<file path="config.mk">
export PLATFORM = asap7
export DESIGN_NAME = instr_encode_loader
export DESIGN_NICKNAME = d
export VERILOG_FILES = /design/src/rtl/instr_encode_loader.sv
export SDC_FILE = /design/constraint.sdc
export NUM_CORES = 1
export LEC_CHECK = 0
export BUFFER_PORTS_ARGS = -buffer_cell BUFx2_ASAP7_75t_R
export CAP_MARGIN = 20
export CORE_MARGIN = 1
export CORE_UTILIZATION = 57
export CORNER = BC
export CTS_CLUSTER_DIAMETER = 30
export CTS_CLUSTER_SIZE = 30
export DETAILED_ROUTE_END_ITERATION = 8
export PLACE_DENSITY = 0.95
export RECOVER_POWER = 25
export SLEW_MARGIN = 0
export SYNTH_ARGS = -nofsm -noshare
export SYNTH_HDL_FRONTEND = slang
export SYNTH_SLANG_ARGS = --single-unit
</file>
<file path="constraint.sdc">
# times in ps, capacitances in fF
create_clock -name clk -period 445 [get_ports clk]
set_input_delay 44.5 -clock clk [delete_from_list [all_inputs] [get_ports clk]]
set_output_delay 44.5 -clock clk [all_outputs]
set_load 5 [all_outputs]
</file>
<file path="src/rtl/instr_encode_loader.sv">
// Packs instruction field bundles into 16-bit ISA words and writes them to instruction RAM.
// When VERIFY is set, each word is read back and compared before it counts as committed.
module instr_encode_loader #(
  parameter int ADDR_W = 8,
  parameter bit VERIFY = 1'b1
) (
  input  logic              clk,
  input  logic              rst,
  input  logic              in_valid,
  output logic              in_ready,
  input  logic [3:0]        in_op,
  input  logic [3:0]        in_rs1,
  input  logic [3:0]        in_rs2,
  input  logic [3:0]        in_ra,
  input  logic [7:0]        in_imm,
  input  logic              in_last,
  input  logic              restart,
  output logic              mem_we,
  output logic [ADDR_W-1:0] mem_addr,
  output logic [15:0]       mem_wdata,
  output logic              mem_re,
  input  logic [15:0]       mem_rdata,
  output logic              busy,
  output logic              done,
  output logic              err_verify,
  output logic              err_full,
  output logic [ADDR_W:0]   words_written
);

  typedef enum logic [2:0] {
    S_IDLE  = 3'd0,
    S_WRITE = 3'd1,
    S_READ  = 3'd2,
    S_CHECK = 3'd3,
    S_DONE  = 3'd4,
    S_ERR   = 3'd5
  } state_t;

  localparam logic [ADDR_W-1:0] LAST_ADDR = {ADDR_W{1'b1}};

  state_t      r_state;
  logic        r_last;
  logic [15:0] w_word;
  logic        w_commit;
  logic        w_mismatch;

  // Opcodes 5, 7 and 8 carry an 8-bit immediate; everything else is register form.
  function automatic logic [15:0] encode_word(input logic [3:0] op, input logic [3:0] rs1,
                                              input logic [3:0] rs2, input logic [3:0] ra,
                                              input logic [7:0] imm);
    logic [15:0] word;
    case (op)
      4'd5, 4'd7, 4'd8: word = {op, rs1, imm};
      default:          word = {op, rs1, rs2, ra};
    endcase
    return word;
  endfunction

  assign w_word = encode_word(in_op, in_rs1, in_rs2, in_ra, in_imm);

  // Commit point: end of WRITE without read-back, or a matching CHECK with it.
  always_comb begin
    w_commit   = 1'b0;
    w_mismatch = 1'b0;
    if ((r_state == S_WRITE) && !VERIFY) begin
      w_commit = 1'b1;
    end else if (r_state == S_CHECK) begin
      w_mismatch = (mem_rdata != mem_wdata);
      w_commit   = (mem_rdata == mem_wdata);
    end else begin
      w_commit = 1'b0;
    end
  end

  // Loader FSM with all outputs registered; mem_wdata doubles as the latched word.
  always_ff @(posedge clk) begin
    if (rst) begin
      r_state       <= S_IDLE;
      r_last        <= 1'b0;
      in_ready      <= 1'b1;
      mem_we        <= 1'b0;
      mem_re        <= 1'b0;
      mem_addr      <= '0;
      mem_wdata     <= 16'h0000;
      busy          <= 1'b0;
      done          <= 1'b0;
      err_verify    <= 1'b0;
      err_full      <= 1'b0;
      words_written <= '0;
    end else begin
      mem_we <= 1'b0;
      mem_re <= 1'b0;
      case (r_state)
        S_IDLE: begin
          if (in_valid && in_ready) begin
            r_state   <= S_WRITE;
            in_ready  <= 1'b0;
            busy      <= 1'b1;
            mem_we    <= 1'b1;
            mem_wdata <= w_word;
            r_last    <= in_last;
          end
        end
        S_WRITE: begin
          if (VERIFY) begin
            r_state <= S_READ;
            mem_re  <= 1'b1;
          end else begin
            r_state <= S_WRITE;
          end
        end
        S_READ:  r_state <= S_CHECK;
        S_CHECK: begin
          if (w_mismatch) begin
            r_state    <= S_ERR;
            err_verify <= 1'b1;
          end
        end
        S_DONE, S_ERR: begin
          if (restart) begin
            r_state       <= S_IDLE;
            in_ready      <= 1'b1;
            busy          <= 1'b0;
            mem_addr      <= '0;
            words_written <= '0;
            done          <= 1'b0;
            err_verify    <= 1'b0;
            err_full      <= 1'b0;
          end
        end
        default: r_state <= S_IDLE;
      endcase

      if (w_commit) begin
        words_written <= words_written + (ADDR_W+1)'(1'b1);
        if (r_last) begin
          r_state <= S_DONE;
          done    <= 1'b1;
          busy    <= 1'b0;
        end else if (mem_addr == LAST_ADDR) begin
          r_state  <= S_ERR;
          err_full <= 1'b1;
        end else begin
          mem_addr <= mem_addr + ADDR_W'(1'b1);
          r_state  <= S_IDLE;
          in_ready <= 1'b1;
          busy     <= 1'b0;
        end
      end
    end
  end

endmodule

</file>
# Yosys cells after proc, flatten, opt, wreduce, memory -nomap -nowiden

Cells that the tools add are included.
W data, S select, Z words.

Word-level logic and storage cells: 87
Register bits: 44

Reductions and logical operators: 12
Bitwise operators: 1
Add/sub/neg operators: 2
Equality and inequality tests: 16
Multiplexer cells: 44

Operator list:

| operator              | number |
|---|---|
| $mux W8               | 6 |
| $mux W9               | 3 |
| $mux W1               | 25 |
| $mux W3               | 6 |
| $eq A16 B16 Y1        | 1 |
| $ne A16 B16 Y1        | 1 |
| $pmux W3 S5           | 1 |
| $add A9 B1 Y9 const B | 1 |
| $ne A3 B3 Y1 const B  | 3 |
| $add A8 B1 Y8 const B | 1 |
| $eq A4 B3 Y1 const B  | 2 |
| $eq A8 B8 Y1 const B  | 1 |
| $eq A3 B2 Y1 const B  | 2 |
| $eq A3 B3 Y1 const B  | 2 |
| $pmux W1 S2           | 3 |
| $reduce_and A3 Y1     | 2 |
| $reduce_bool A2 Y1    | 3 |
| $eq A4 B4 Y1 const B  | 1 |
| $ne A2 B2 Y1 const B  | 2 |
| $reduce_and A2 Y1     | 2 |
| $reduce_or A2 Y1      | 2 |
| $eq A3 B1 Y1 const B  | 1 |
| $logic_not A3 Y1      | 1 |
| $reduce_or A3 Y1      | 1 |
| 2 further kinds       | 2 |

# Logic depth before layout (Yosys ltp)

Gate-level depths: netlist (run 1).

Depth after elaboration: 6
Mapped depth: 8
Depth with buffers taken out: 6

# Worst setup path before layout (run 1)

No wires, ideal clock.

Kind: input to register
Start point: input port mem_rdata[1]
End point: register mem_addr[5]
Stages on the path: 8
Library setup time: 15.2 ps
Path slack: 240.9 ps
Arrival time: 189.0 ps
Path through: XOR2x2 > AND3x1 > AND4x1 > BUFx6f > AND2x4 > BUFx12f > AND3x1 > OA31x2

Cells in the longest elaborated chain, start to end: 3

Ends and longest elaborated chain:

| item                 | line | text |
|---|---|---|
| start, declared      | 22   | `input logic [15:0] mem_rdata,` |
| $eq A16 B16 Y1       | 69   | `w_commit = (mem_rdata == mem_wdata);` |
| $mux W1              | 67   | `end else if (r_state == S_CHECK) begin` |
| $mux W8              | 134  | `if (w_commit) begin` |
| end signal, assigned | 144  | `mem_addr <= mem_addr + ADDR_W'(1'b1);` |
| end, declared        | 19   | `output logic [ADDR_W-1:0] mem_addr,` |

No other way between the ends.
A chain may end at the register's enable or synchronous reset.

# Final worst setup path (run 1)

Start point: register r_state[1]
End point: register words_written[8]

Cells in the longest elaborated chain, start to end: 4
Elaborated cells on any way between the ends: 9
Those cells by class: eq/ne (3); mux (2); reduce/logical (4)

Ends and longest elaborated chain:

| item                                                | line   | text |
|---|---|---|
| start, declared                                     | 41     | `state_t r_state;` |
| start signal, assigned                              | 78     | `r_state <= S_IDLE;` |
| start signal, assigned                              | 96     | `r_state <= S_WRITE;` |
| start signal, assigned                              | 106    | `r_state <= S_READ;` |
| $eq A3 B2 Y1 / $eq A3 B3 Y1 (equally long branches) | 67, 93 |  |
| $mux W1 / $reduce_or A2 Y1 (equally long branches)  | 67, 93 |  |
| $reduce_bool A2 Y1 (no source line)                 | -      |  |
| $reduce_and A2 Y1 (no source line)                  | -      |  |
| end signal, assigned                                | 135    | `words_written <= words_written + (ADDR_W+1)'(1'b1);` |
| end, declared                                       | 27     | `output logic [ADDR_W:0] words_written` |

Several ways; a longest one is shown, not always the timed one.

==> qor.log, run 1 <==
INFO  synthesis      yosysSeqAreaShare=0.3454
INFO  synthesis      synth_area_per_cell=0.1242um^2
INFO  pwr            intPower=0.2727mW
INFO  sta            max_clock_freq=3678MHz
INFO  synthesis      post_synth_inst_count=299
INFO  setup_path     cp_slowest_cell=DFFHQNx1_ASAP7_75t_R
INFO  placement      preCtsSetupSlack=182.1ps
INFO  synthesis      synth_top_cells_by_count=INVx1_ASAP7_75t_R (48), DFFHQNx1_ASAP7_75t_R (44), AO21x1_ASAP7_75t_R (35)
INFO  clocking       number_of_sinks_handled_by_clock_tree_synthesis=44
INFO  setup_path     criticalPathCategory=reg2reg
INFO  global_route   via_count_of_the_first_global_routing_pass=2793
INFO  sta            max_slew.worst_pin.slew=141.9ps
INFO  synthesis      synthMostInstantiatedCell=INVx1_ASAP7_75t_R
INFO  setup_path     critical_path_required=475ps
INFO  routing        routedWlPerCell=1.776um
INFO  synthesis      synthTopCellsByArea=DFFHQNx1_ASAP7_75t_R (35%), AO21x1_ASAP7_75t_R (8.2%), OA211x2_ASAP7_75t_R (6.0%), INVx1_ASAP7_75t_R (5.7%), XOR2x1_ASAP7_75t_R (5.2%)
INFO  sta            setup_viol=0
INFO  synthesis      mappedNetlistNets=344
INFO  synthesis      synthDominantCellAreaShare=0.3454
INFO  floorplan      core_area=63.00um^2
INFO  clocking       cts_made_buffers=5
INFO  floorplan      dieArea=101.5um^2
INFO  final_layout   final_net_count=419
INFO  setup_path     path_buf_inv=1
INFO  pwr            power.share.switching=0.3196
INFO  routing        drt.antenna.violating_nets=0
INFO  synthesis      synth_cell_type_count=31
INFO  sta            min_period=271.9ps
INFO  global_route   gr-total-overflow=0
INFO  setup_path     startpoint_type=flop
INFO  setup_path     crit_path_end=words_written[8]$_SDFFE_PP0P_
INFO  global_route   groute.usage.overall=0.09388
INFO  synthesis      synthDominantAreaCellType=DFFHQNx1_ASAP7_75t_R
INFO  placement      port_buffers=84
INFO  synthesis      asyncSetResetFlopFracSynth=0
INFO  sta            whs=21.27ps
INFO  routing        via_count=2898
INFO  sta            clock_skew=4.283ps
INFO  sta            period_utilisation_layout=0.6111
INFO  min_path       timing.hold.worst.class=in2reg
INFO  clocking       cts-resized-gates=0
INFO  setup_path     r2r_setup_slack=173ps
INFO  floorplan      die_height=10.07um
INFO  routing        dr_wl_m4=103um
INFO  setup_path     crit_path_cell_trace=INVx1 > AND4x1 > AND4x1 > NAND2x1 > OR5x1 > AOI21x1
INFO  floorplan      floorplan.initialDensity=0.5897
INFO  setup_path     cp_max_fo=23
INFO  final_layout   num_antenna_cells=0
INFO  clocking       hold_buffers_post_cts=0
INFO  setup_path     cpPeakStageDelay=86ps
INFO  routing        residual_drc_count=0
INFO  pwr            ir_drop=2260uV
INFO  sta            finalMaxSlewViolations=0
INFO  setup_path     critical-path-top-delay-family=simple AND/OR/NAND/NOR gates
INFO  clocking       post_cts.repair.setup_buffers=0
INFO  synthesis      yosys_register_bits=44
INFO  synthesis      ys.warnings.count=1
INFO  sta            finalHoldViolations=0
INFO  final_layout   post_route_cells_drive_above_1_share=0.4160
INFO  clocking       root_buffer=BUFx2_ASAP7_75t_R
INFO  clocking       clock_transition_at_path_regs=30ps
INFO  setup_path     critical_path_cell_count=6
INFO  pwr            power_per_unit_of_standard_cell_area=9062nW/um^2
INFO  sta            timing.slew.headroom=0.5566
INFO  pwr            clockPowerShare=0.210
INFO  sta            unrepaired_setup_endpoints_after_global_routing=no
INFO  pwr            comb_power_share=0.319
INFO  placement      gp_congestion=0.5469
INFO  global_route   grt_start_max_net_pins=32
INFO  setup_path     rr_worst_depth=6
INFO  final_layout   syn2layout_area_growth=19.07%
INFO  clocking       clock_tree.htree_level_count=2
INFO  pwr            seq_power_share=0.471
INFO  sta            setup_total_negative_slack=0ps
INFO  floorplan      chip_width=10.07um
INFO  setup_path     endpoint_kind=flop
INFO  synthesis      netlist_area=37.15um^2
INFO  routing        count_of_routing_violations_after_the_opening_detailed_route_iteration=64
INFO  sta            final_critical_path_setup_slack=173.1ps
INFO  placement      hpwl=613.4um
INFO  clocking       clock_insertion_delay_at_the_later_pin_of_the_skew_report=41ps
INFO  floorplan      num_io_pins=85
INFO  routing        routed_via_density=6.693
INFO  job            drv.max_cap_violation_count=0
INFO  pwr            power.static_leakage=27.77nW
INFO  setup_path     regToRegEndpoint=words_written[8]$_SDFFE_PP0P_
INFO  floorplan      std_cell_rows=29
INFO  routing        wl_m3=360um
INFO  setup_path     most_frequent_cp_cell=AND4x1_ASAP7_75t_R
INFO  pwr            total_switching_power=0.1281mW
INFO  routing        drt-m2-wl=248um
INFO  routing        drt-total-wl=769um
INFO  setup_path     worstSetupStartpoint=r_state[1]$_SDFFE_PP0P_
INFO  routing        firstDrtPassIters=4
INFO  routing        route.top_layer_used=M5
INFO  status         outcome=complete, no violations
INFO  setup_path     crit-reg2reg-launch=r_state[1]$_SDFFE_PP0P_
INFO  setup_path     worst-endpoint-arrival=302ps
INFO  synthesis      synthFlopType=DFFHQNx1_ASAP7_75t_R
INFO  global_route   grt_pass1_wl=1221um
INFO  clocking       clock_tree.buffer_depth=2
INFO  clocking       tritoncts_clock_tree=done
-- flip-flops by register name, summed over array words and instances, names as in the netlist --
name,count
r_state,3
mem_addr,8
busy,1
done,1
err_verify,1
err_full,1
r_last,1
words_written,9
mem_re,1
mem_wdata,16
in_ready,1
mem_we,1
-- cell families (layout without fill, tap and decap cells) --
logic type	count (synthesis)	in the layout	share of synthesized area
compound gates	84	84	0.2473
xor+xnor	18	18	0.08203
buf+inv	64	140	0.09615
flops	44	44	0.3454
simple gates	89	89	0.2292
-- metrics by stage --
step	cell area, um^2	std cells	total power, mW	util
after floorplan	37.15	299	0.2941	-
after global placement	43.49	425	0.3206	0.6903
after detailed placement	43.49	425	0.3220	0.6903
after CTS	44.24	433	0.4007	0.7022
after global routing	44.24	433	0.4117	0.7022
final	44.24	433	0.4009	0.7022
-- metal layers --
layer	up-vias	GRT usage
M1	1144	-
M5	0	0.04100
M3	240	0.1832
M7	-	0
M4	56	0.03812
M2	1458	0.1970
M6	0	0
-- final cells by class --
| type | count | area [um^2] |
|---|---|---|
| Clock buffer | 7 | 0.6707 |
| Clock inverter | 1 | 0.07290 |
| Fill cell | 314 | 18.76 |
| Inverter | 48 | 2.100 |
| Multi-Input combinational cell | 191 | 20.75 |
| Sequential cell | 44 | 12.83 |
| Tap cell | 58 | 1.691 |
| Timing Repair Buffer | 84 | 6.124 |
-- how the worst min path moves through the flow --
stage                     slack (ps)                    endpoint  depth (start not counted)       startpoint
after floorplan                   34             done$_SDFF_PP0_                          1  done$_SDFF_PP0_
after global placement            35             done$_SDFF_PP0_                          1  done$_SDFF_PP0_
after detailed placement          36             done$_SDFF_PP0_                          1  done$_SDFF_PP0_
after CTS                         21  mem_wdata[11]$_SDFFE_PP0P_                          2        in_rs1[3]
after global routing              20   mem_wdata[9]$_SDFFE_PP0P_                          2        in_rs1[1]
final                             21  mem_wdata[11]$_SDFFE_PP0P_                          2        in_rs1[3]
-- cells in the final DEF (no fill, tap or decap) --
cell type / n
AND2x2_ASAP7_75t_R: 14
AND2x4_ASAP7_75t_R: 2
AND3x1_ASAP7_75t_R: 13
AND4x1_ASAP7_75t_R: 6
AND4x2_ASAP7_75t_R: 3
AO211x2_ASAP7_75t_R: 1
AO21x1_ASAP7_75t_R: 35
AOI211x1_ASAP7_75t_R: 4
AOI21x1_ASAP7_75t_R: 8
BUFx12_ASAP7_75t_R: 1
BUFx2_ASAP7_75t_R: 90
DFFHQNx1_ASAP7_75t_R: 44
INVx1_ASAP7_75t_R: 48
INVx3_ASAP7_75t_R: 1
NAND2x1_ASAP7_75t_R: 11
NAND3x1_ASAP7_75t_R: 1
NOR2x1_ASAP7_75t_R: 12
NOR3x1_ASAP7_75t_R: 3
OA211x2_ASAP7_75t_R: 19
OA21x2_ASAP7_75t_R: 12
OA31x2_ASAP7_75t_R: 2
OAI21x1_ASAP7_75t_R: 2
OAI22x1_ASAP7_75t_R: 1
OR2x2_ASAP7_75t_R: 4
OR3x1_ASAP7_75t_R: 13
OR4x1_ASAP7_75t_R: 4
OR5x1_ASAP7_75t_R: 3
XNOR2x2_ASAP7_75t_R: 1
XOR2x1_ASAP7_75t_R: 11
XOR2x2_ASAP7_75t_R: 6
-- power by group through the flow --
stage               sequential [mW]  clock, mW  combinational, mW
floorplan                     0.188          0              0.106
global placement              0.194          0              0.126
detailed placement            0.195          0              0.127
CTS                           0.189     0.0841              0.128
global route                  0.190     0.0895              0.132
finish                        0.189     0.0842              0.128
(Power assumes the default switching activity.)
==> run 2: changes to the inputs <==
--- a/config.mk
+++ b/config.mk
@@ -8,12 +8,12 @@
 export BUFFER_PORTS_ARGS = -buffer_cell BUFx2_ASAP7_75t_R
 export CAP_MARGIN = 20
 export CORE_MARGIN = 1
-export CORE_UTILIZATION = 57
+export CORE_UTILIZATION = 48
 export CORNER = BC
 export CTS_CLUSTER_DIAMETER = 30
 export CTS_CLUSTER_SIZE = 30
 export DETAILED_ROUTE_END_ITERATION = 8
-export PLACE_DENSITY = 0.95
+export PLACE_DENSITY = 0.87
 export RECOVER_POWER = 25
 export SLEW_MARGIN = 0
 export SYNTH_ARGS = -nofsm -noshare
==> constraint.sdc (replaced) <==
# times in ps, capacitances in fF
create_clock -name clk -period 240 [get_ports clk]
set_input_delay 24 -clock clk [delete_from_list [all_inputs] [get_ports clk]]
set_output_delay 24 -clock clk [all_outputs]
set_load 5 [all_outputs]
==> qor.log, run 2 (synthesis gave the netlist of run 1 again) <==
INFO  floorplan      dieArea=116.6um^2
INFO  placement      gp_congestion=0.5487
INFO  routing        firstDrtPassIters=4
INFO  clocking       root_buffer=BUFx2_ASAP7_75t_R
INFO  setup_path     cpPeakStageDelay=48ps
INFO  global_route   via_count_of_the_first_global_routing_pass=2821
INFO  routing        drt-m2-wl=256um
INFO  setup_path     worst-endpoint-arrival=252ps
INFO  sta            unrepaired_setup_endpoints_after_global_routing=no
INFO  setup_path     startpoint_type=flop
INFO  job            drv.max_cap_violation_count=0
INFO  global_route   grt_start_max_net_pins=32
INFO  pwr            power_per_unit_of_standard_cell_area=16160nW/um^2
INFO  floorplan      die_height=10.80um
INFO  clocking       post_cts.repair.setup_buffers=0
INFO  sta            setup_total_negative_slack=0ps
INFO  final_layout   final_common_cell=BUFx2_ASAP7_75t_R
INFO  clocking       tritoncts_clock_tree=done
INFO  sta            finalHoldViolations=0
INFO  routing        routedWlPerCell=1.705um
INFO  setup_path     most_frequent_cp_cell=AND4x1_ASAP7_75t_R
INFO  setup_path     cp_slowest_cell=DFFHQNx1_ASAP7_75t_R
INFO  pwr            ir_drop=4179uV
INFO  setup_path     criticalPathCategory=reg2reg
INFO  sta            setup_viol=0
INFO  final_layout   syn2layout_area_growth=22.61%
INFO  floorplan      std_cell_rows=32
INFO  routing        wl_m3=374um
INFO  final_layout   num_antenna_cells=0
INFO  final_layout   sequential_cell_area=12.83um^2
INFO  final_layout   fillers=413
INFO  sta            timing.slew.headroom=0.6906
INFO  sta            period_utilisation_layout=0.9306
INFO  floorplan      core_area=75.58um^2
INFO  clocking       clock_tree.htree_level_count=2
INFO  placement      port_buffers=84
INFO  placement      hpwl=620.1um
INFO  final_layout   post_route_cells_drive_above_1_share=0.4385
INFO  setup_path     crit_path_cell_trace=XOR2x1 > AND4x1 > AND4x1 > NAND2x1 > OR5x1 > AOI21x1
INFO  setup_path     cp_max_fo=8
INFO  routing        residual_drc_count=0
INFO  sta            max_clock_freq=4477MHz
INFO  final_layout   finalNonFillerCells=454
INFO  final_layout   largest_reg_flops=16
INFO  pwr            power.static_leakage=28.91nW
INFO  final_layout   final_net_count=434
INFO  routing        via_count=2838
INFO  status         outcome=complete, no violations
INFO  sta            max_slew.worst_pin.slew=99.01ps
INFO  routing        dr_wl_m4=117um
INFO  min_path       timing.hold.worst.class=in2reg
INFO  routing        drt.antenna.violating_nets=0
INFO  sta            finalMaxSlewViolations=0
INFO  clocking       clock_tree.buffer_depth=2
INFO  final_layout   postLayoutCoreUtil=0.6026
INFO  global_route   gr-total-overflow=0
INFO  clocking       clock_transition_at_path_regs=29ps
INFO  sta            clock_skew=3.728ps
INFO  routing        count_of_routing_violations_after_the_opening_detailed_route_iteration=31
INFO  global_route   groute.usage.overall=0.08461
INFO  setup_path     endpoint_kind=flop
INFO  floorplan      floorplan.initialDensity=0.4915
INFO  setup_path     critical_path_required=269ps
INFO  routing        routed_via_density=6.251
INFO  final_layout   largest_register=mem_wdata
INFO  routing        drt-total-wl=774um
INFO  final_layout   multi_input_area=20.75um^2
INFO  placement      post-place-cells=440
INFO  clocking       clock_insertion_delay_at_the_later_pin_of_the_skew_report=41ps
INFO  floorplan      num_io_pins=85
INFO  clocking       cts_made_buffers=5
INFO  global_route   grt_pass1_wl=1251um
INFO  sta            min_period=223.3ps
INFO  final_layout   leading_cell_types_in_the_layout_fill_and_taps_excluded=BUFx2_ASAP7_75t_R (96), INVx1_ASAP7_75t_R (48), DFFHQNx1_ASAP7_75t_R (44)
INFO  clocking       number_of_sinks_handled_by_clock_tree_synthesis=44
INFO  final_layout   reg.largest.list=mem_wdata: 16 flops, words_written: 9 flops, mem_addr: 8 flops
INFO  floorplan      chip_width=10.80um
==> run 2: power by group <==
group	leakage, nW	switching (mW)	internal, mW
clock network	0.440	0.0913	0.0507
logic	21.3	0.126	0.128
registers	7.16	0.0213	0.318
==> run 2: cell type report <==
cell class	count	area share
flip-flops and latches	44	0.2817
clock buffers	7	0.01312
repair buffers	99	0.1610
multi-input cells	191	0.4555
clock inverters	1	0.001601
inverters	48	0.04609
well taps	64	0.04097
==> run 2: final timing paths <==
check / from / slack, ps / endpoint / depth (start not counted)
worst min-delay path: in_op[2] / 3 / mem_wdata[14]$_SDFFE_PP0P_ / 2
worst max register to register: mem_wdata[14]$_SDFFE_PP0P_ / 17 / words_written[8]$_SDFFE_PP0P_ / 6
worst min register to register: done$_SDFF_PP0_ / 37 / done$_SDFF_PP0_ / 1
worst max-delay path: mem_wdata[14]$_SDFFE_PP0P_ / 17 / words_written[8]$_SDFFE_PP0P_ / 6
==> run 2: critical path, delay by kind of cell (launching register included) <==
kind                      cells  cell delay (ps)
DFF                           1               48
and+or+nand+nor               4              133
xor gates and xnor gates      1               18
AOI/OAI and AO/OA             1               10
==> run 2: repair_timing <==
action / CTS / global route
resized for setup: 0 / 0
endpoints found under the setup margin: 0 / 0
hold buffers: 0 / 6
endpoints found under the hold margin: 0 / 6
==> run 2: per-stage QoR <==
stage	hold WS [ps]	setup slack (ps)	cell area, um^2	total power, mW
2_1_floorplan	33.94	36.18	37.15	0.5453
3_3_place_gp	36.08	28.23	44.45	0.6010
3_5_place_dp	35.69	23.07	44.45	0.6038
4_1_cts	0.05407	18.03	45.13	0.7376
5_1_grt	1.305	9.653	45.55	0.7574
6_report	3.399	16.65	45.55	0.7358
==> run 2: routing by layer <==
| layer | part of all wire | vias to the layer above | track usage |
|---|---|---|---|
| M7 | 0 | - | 0 |
| M6 | 0 | 0 | 0 |
| M5 | 0.032 | 0 | 0.02296 |
| M4 | 0.15 | 39 | 0.06025 |
| M3 | 0.48 | 185 | 0.1700 |
| M2 | 0.33 | 1439 | 0.1611 |
| M1 | - | 1175 | - |
==> run 3: changes to the inputs <==
--- a/config.mk
+++ b/config.mk
@@ -5,15 +5,16 @@
 export SDC_FILE = /design/constraint.sdc
 export NUM_CORES = 1
 export LEC_CHECK = 0
+export ABC_AREA = 1
 export BUFFER_PORTS_ARGS = -buffer_cell BUFx2_ASAP7_75t_R
 export CAP_MARGIN = 20
 export CORE_MARGIN = 1
-export CORE_UTILIZATION = 48
+export CORE_UTILIZATION = 27
 export CORNER = BC
 export CTS_CLUSTER_DIAMETER = 30
 export CTS_CLUSTER_SIZE = 30
 export DETAILED_ROUTE_END_ITERATION = 8
-export PLACE_DENSITY = 0.87
+export PLACE_DENSITY = 0.58
 export RECOVER_POWER = 25
 export SLEW_MARGIN = 0
 export SYNTH_ARGS = -nofsm -noshare
==> qor.log, run 3 <==
INFO  setup_path     crit_path_cell_trace=INVx1 > NAND2x1 > NOR2x1 > AOI21x1 > NAND2x1 > AOI21x1
INFO  routing        routed_via_density=5.659
INFO  synthesis      synthMostInstantiatedCell=INVx1_ASAP7_75t_R
INFO  sta            max_slew.worst_pin.slew=93.55ps
INFO  pwr            totalPowerFinal=1.183mW
INFO  sta            timing.slew.headroom=0.7077
INFO  sta            whs=2.092ps
INFO  routing        residual_drc_count=0
INFO  clocking       number_of_sinks_handled_by_clock_tree_synthesis=44
INFO  setup_path     crit-reg2reg-launch=r_state[2]$_SDFFE_PP0P_
INFO  pwr            power_per_unit_of_standard_cell_area=20540nW/um^2
INFO  routing        count_of_routing_violations_after_the_opening_detailed_route_iteration=12
INFO  clocking       clock_transition_at_path_regs=21ps
INFO  final_layout   largest_register=mem_wdata
INFO  setup_path     path_buf_inv=1
INFO  synthesis      synth_top_cells_by_count=INVx1_ASAP7_75t_R (66), NAND2x1_ASAP7_75t_R (60), DFFHQNx1_ASAP7_75t_R (44)
INFO  synthesis      netlist_area=47.84um^2
INFO  global_route   grt_pass1_wl=1585um
INFO  routing        dr_wl_m4=61um
INFO  synthesis      synth_cell_type_count=31
INFO  setup_path     crit_path_end=words_written[6]$_SDFFE_PP0P_
INFO  global_route   groute.usage.overall=0.05328
INFO  sta            period_utilisation_layout=0.9037
INFO  clocking       clock_tree.buffer_depth=2
INFO  synthesis      asyncSetResetFlopFracSynth=0
INFO  setup_path     regToRegEndpoint=words_written[6]$_SDFFE_PP0P_
INFO  clocking       cts_made_buffers=5
INFO  setup_path     critical-path-top-delay-family=simple AND/OR/NAND/NOR gates
INFO  setup_path     cp_slowest_cell=DFFHQNx1_ASAP7_75t_R
INFO  final_layout   final_net_count=535
INFO  setup_path     rr_worst_depth=6
INFO  placement      port_buffers=84
INFO  synthesis      mappedNetlistNets=445
INFO  sta            unrepaired_setup_endpoints_after_global_routing=no
INFO  setup_path     critical_path_cell_count=6
INFO  setup_path     worstSetupStartpoint=r_state[2]$_SDFFE_PP0P_
INFO  floorplan      dieArea=234.4um^2
INFO  routing        drt-total-wl=994um
INFO  sta            setup_viol=0
INFO  sta            clock_skew=2.912ps
INFO  sta            setup_total_negative_slack=0ps
INFO  synthesis      yosys_register_bits=44
INFO  setup_path     worst-endpoint-arrival=248ps
INFO  setup_path     startpoint_type=flop
INFO  sta            min_period=216.9ps
INFO  final_layout   fillers=822
INFO  clocking       cts-resized-gates=0
INFO  global_route   via_count_of_the_first_global_routing_pass=3366
INFO  pwr            ir_drop=3973uV
INFO  global_route   gr-total-overflow=0
INFO  synthesis      yosysSeqAreaShare=0.2682
INFO  floorplan      die_height=15.31um
INFO  floorplan      std_cell_rows=49
INFO  floorplan      num_io_pins=85
INFO  clocking       root_buffer=BUFx4_ASAP7_75t_R
INFO  sta            finalHoldViolations=0
INFO  setup_path     r2r_setup_slack=23ps
INFO  routing        firstDrtPassIters=3
INFO  clocking       post_cts.repair.setup_buffers=0
INFO  final_layout   final_common_cell=BUFx2_ASAP7_75t_R
INFO  final_layout   largest_reg_flops=16
INFO  synthesis      synthFlopType=DFFHQNx1_ASAP7_75t_R
INFO  final_layout   reg.largest.list=mem_wdata: 16 flops, words_written: 9 flops, mem_addr: 8 flops
INFO  final_layout   num_antenna_cells=0
INFO  clocking       tritoncts_clock_tree=done
INFO  routing        drt-m2-wl=406um
INFO  sta            finalMaxSlewViolations=0
INFO  routing        wl_m3=467um
INFO  floorplan      core_area=175.7um^2
INFO  synthesis      synthDominantAreaCellType=DFFHQNx1_ASAP7_75t_R
INFO  global_route   grt_start_max_net_pins=20
INFO  sta            max_clock_freq=4610MHz
INFO  status         outcome=complete, no violations
INFO  pwr            power.static_leakage=35.22nW
INFO  final_layout   syn2layout_area_growth=20.39%
INFO  synthesis      synth_area_per_cell=0.1196um^2
INFO  final_layout   leading_cell_types_in_the_layout_fill_and_taps_excluded=BUFx2_ASAP7_75t_R (95), INVx1_ASAP7_75t_R (66), NAND2x1_ASAP7_75t_R (60)
INFO  final_layout   multi_input_area=30.41um^2
INFO  placement      hpwl=816.9um
INFO  final_layout   sequential_cell_area=12.83um^2
INFO  placement      gp_congestion=0.5284
INFO  synthesis      post_synth_inst_count=400
INFO  routing        routedWlPerCell=1.688um
INFO  clocking       hold_buffers_post_cts=10
INFO  clocking       clock_tree.htree_level_count=2
INFO  job            drv.max_cap_violation_count=0
INFO  setup_path     cp_max_fo=9
INFO  setup_path     critical_path_required=272ps
INFO  routing        via_count=3333
INFO  setup_path     cpPeakStageDelay=51ps
INFO  synthesis      synthTopCellsByArea=DFFHQNx1_ASAP7_75t_R (27%), NAND2x1_ASAP7_75t_R (11%), XOR2x2_ASAP7_75t_R (7.4%), AOI21x1_ASAP7_75t_R (7.3%), NOR2x1_ASAP7_75t_R (7.1%)
INFO  setup_path     endpoint_kind=flop
INFO  setup_path     criticalPathCategory=reg2reg
INFO  clocking       clock_insertion_delay_at_the_later_pin_of_the_skew_report=44ps
INFO  synthesis      ys.warnings.count=1
INFO  floorplan      chip_width=15.31um
INFO  min_path       timing.hold.worst.class=in2reg
INFO  floorplan      floorplan.initialDensity=0.2722
INFO  final_layout   post_route_cells_drive_above_1_share=0.3768
INFO  synthesis      synthDominantCellAreaShare=0.2682
INFO  routing        drt.antenna.violating_nets=0
-- run 3: cell count changes in the layout (fill, tap and decap cells not counted), moves of 10 or more --
cell / change
OA211x2_ASAP7_75t_R: -18
XOR2x1_ASAP7_75t_R: -11
AND2x2_ASAP7_75t_R: -10
OR3x1_ASAP7_75t_R: -12
AO21x1_ASAP7_75t_R: -16
OAI21x1_ASAP7_75t_R: +17
AOI21x1_ASAP7_75t_R: +22
AND3x1_ASAP7_75t_R: -12
NAND3x1_ASAP7_75t_R: +12
NAND2x1_ASAP7_75t_R: +49
OA21x2_ASAP7_75t_R: +15
INVx1_ASAP7_75t_R: +18
XOR2x2_ASAP7_75t_R: +16
NOR2x1_ASAP7_75t_R: +27
-- run 3: cells by family after synthesis --
family,after synthesis,share of synthesized area
AND/OR/NAND/NOR,140,0.3030
AO/OA/AOI/OAI,101,0.2289
buffers and inverters,84,0.09601
flip-flops,44,0.2682
XOR/XNOR,31,0.1039
-- run 3: worst min-delay path, cell delays in order --
cell and delay (ps):
BUFx2_ASAP7_75t_R 10, INVx1_ASAP7_75t_R 4, OA21x2_ASAP7_75t_R 14, AOI21x1_ASAP7_75t_R 6
-- run 3: where the power goes --
part	switching [mW]	total (mW)	internal [mW]	leakage, nW
logic	0.321	0.562	0.240	27.1
clock network	0.0979	0.219	0.121	0.968
registers	0.0463	0.403	0.357	7.16
-- run 3: worst min path at each step --
stage	start	end	slack (ps)	depth (start not counted)
after floorplan	rst	mem_we$_SDFF_PP0_	23	1
after CTS	in_rs2[0]	mem_wdata[4]$_SDFFE_PP0P_	0.8	4
after global placement	err_full$_SDFF_PP0_	err_full$_SDFF_PP0_	37	1
final	in_rs2[0]	mem_wdata[4]$_SDFFE_PP0P_	2	4
after global routing	in_rs2[0]	mem_wdata[4]$_SDFFE_PP0P_	0.7	4
after detailed placement	done$_SDFF_PP0_	done$_SDFF_PP0_	37	1
-- run 3: layout make-up --
class / instances / area share
inverter: 66 / 0.05013
sequential: 44 / 0.2228
tap: 98 / 0.04962
timing repair buffer: 101 / 0.1296
clock buffer: 8 / 0.01975
multi-input combinational: 272 / 0.5281
-- run 3: routing by layer --
metal	vias up	part of all wire	GRT usage
M1	1430	-	-
M5	0	0.059	0.02153
M4	63	0.061	0.01540
M6	0	0	0
M2	1695	0.41	0.1159
M3	145	0.47	0.1068
M7	-	0	0
-- run 3: per-stage QoR --
| stage | util | std cells | setup slack, ps | instance area, um^2 |
|---|---|---|---|---|
| floorplan | - | 400 | 38.72 | 47.84 |
| global placement | 0.3171 | 571 | 25.31 | 55.72 |
| detailed placement | 0.3171 | 571 | 23.14 | 55.72 |
| CTS | 0.3277 | 589 | 24.46 | 57.59 |
| global route | 0.3277 | 589 | 14.46 | 57.59 |
| finish | 0.3277 | 589 | 23.10 | 57.59 |
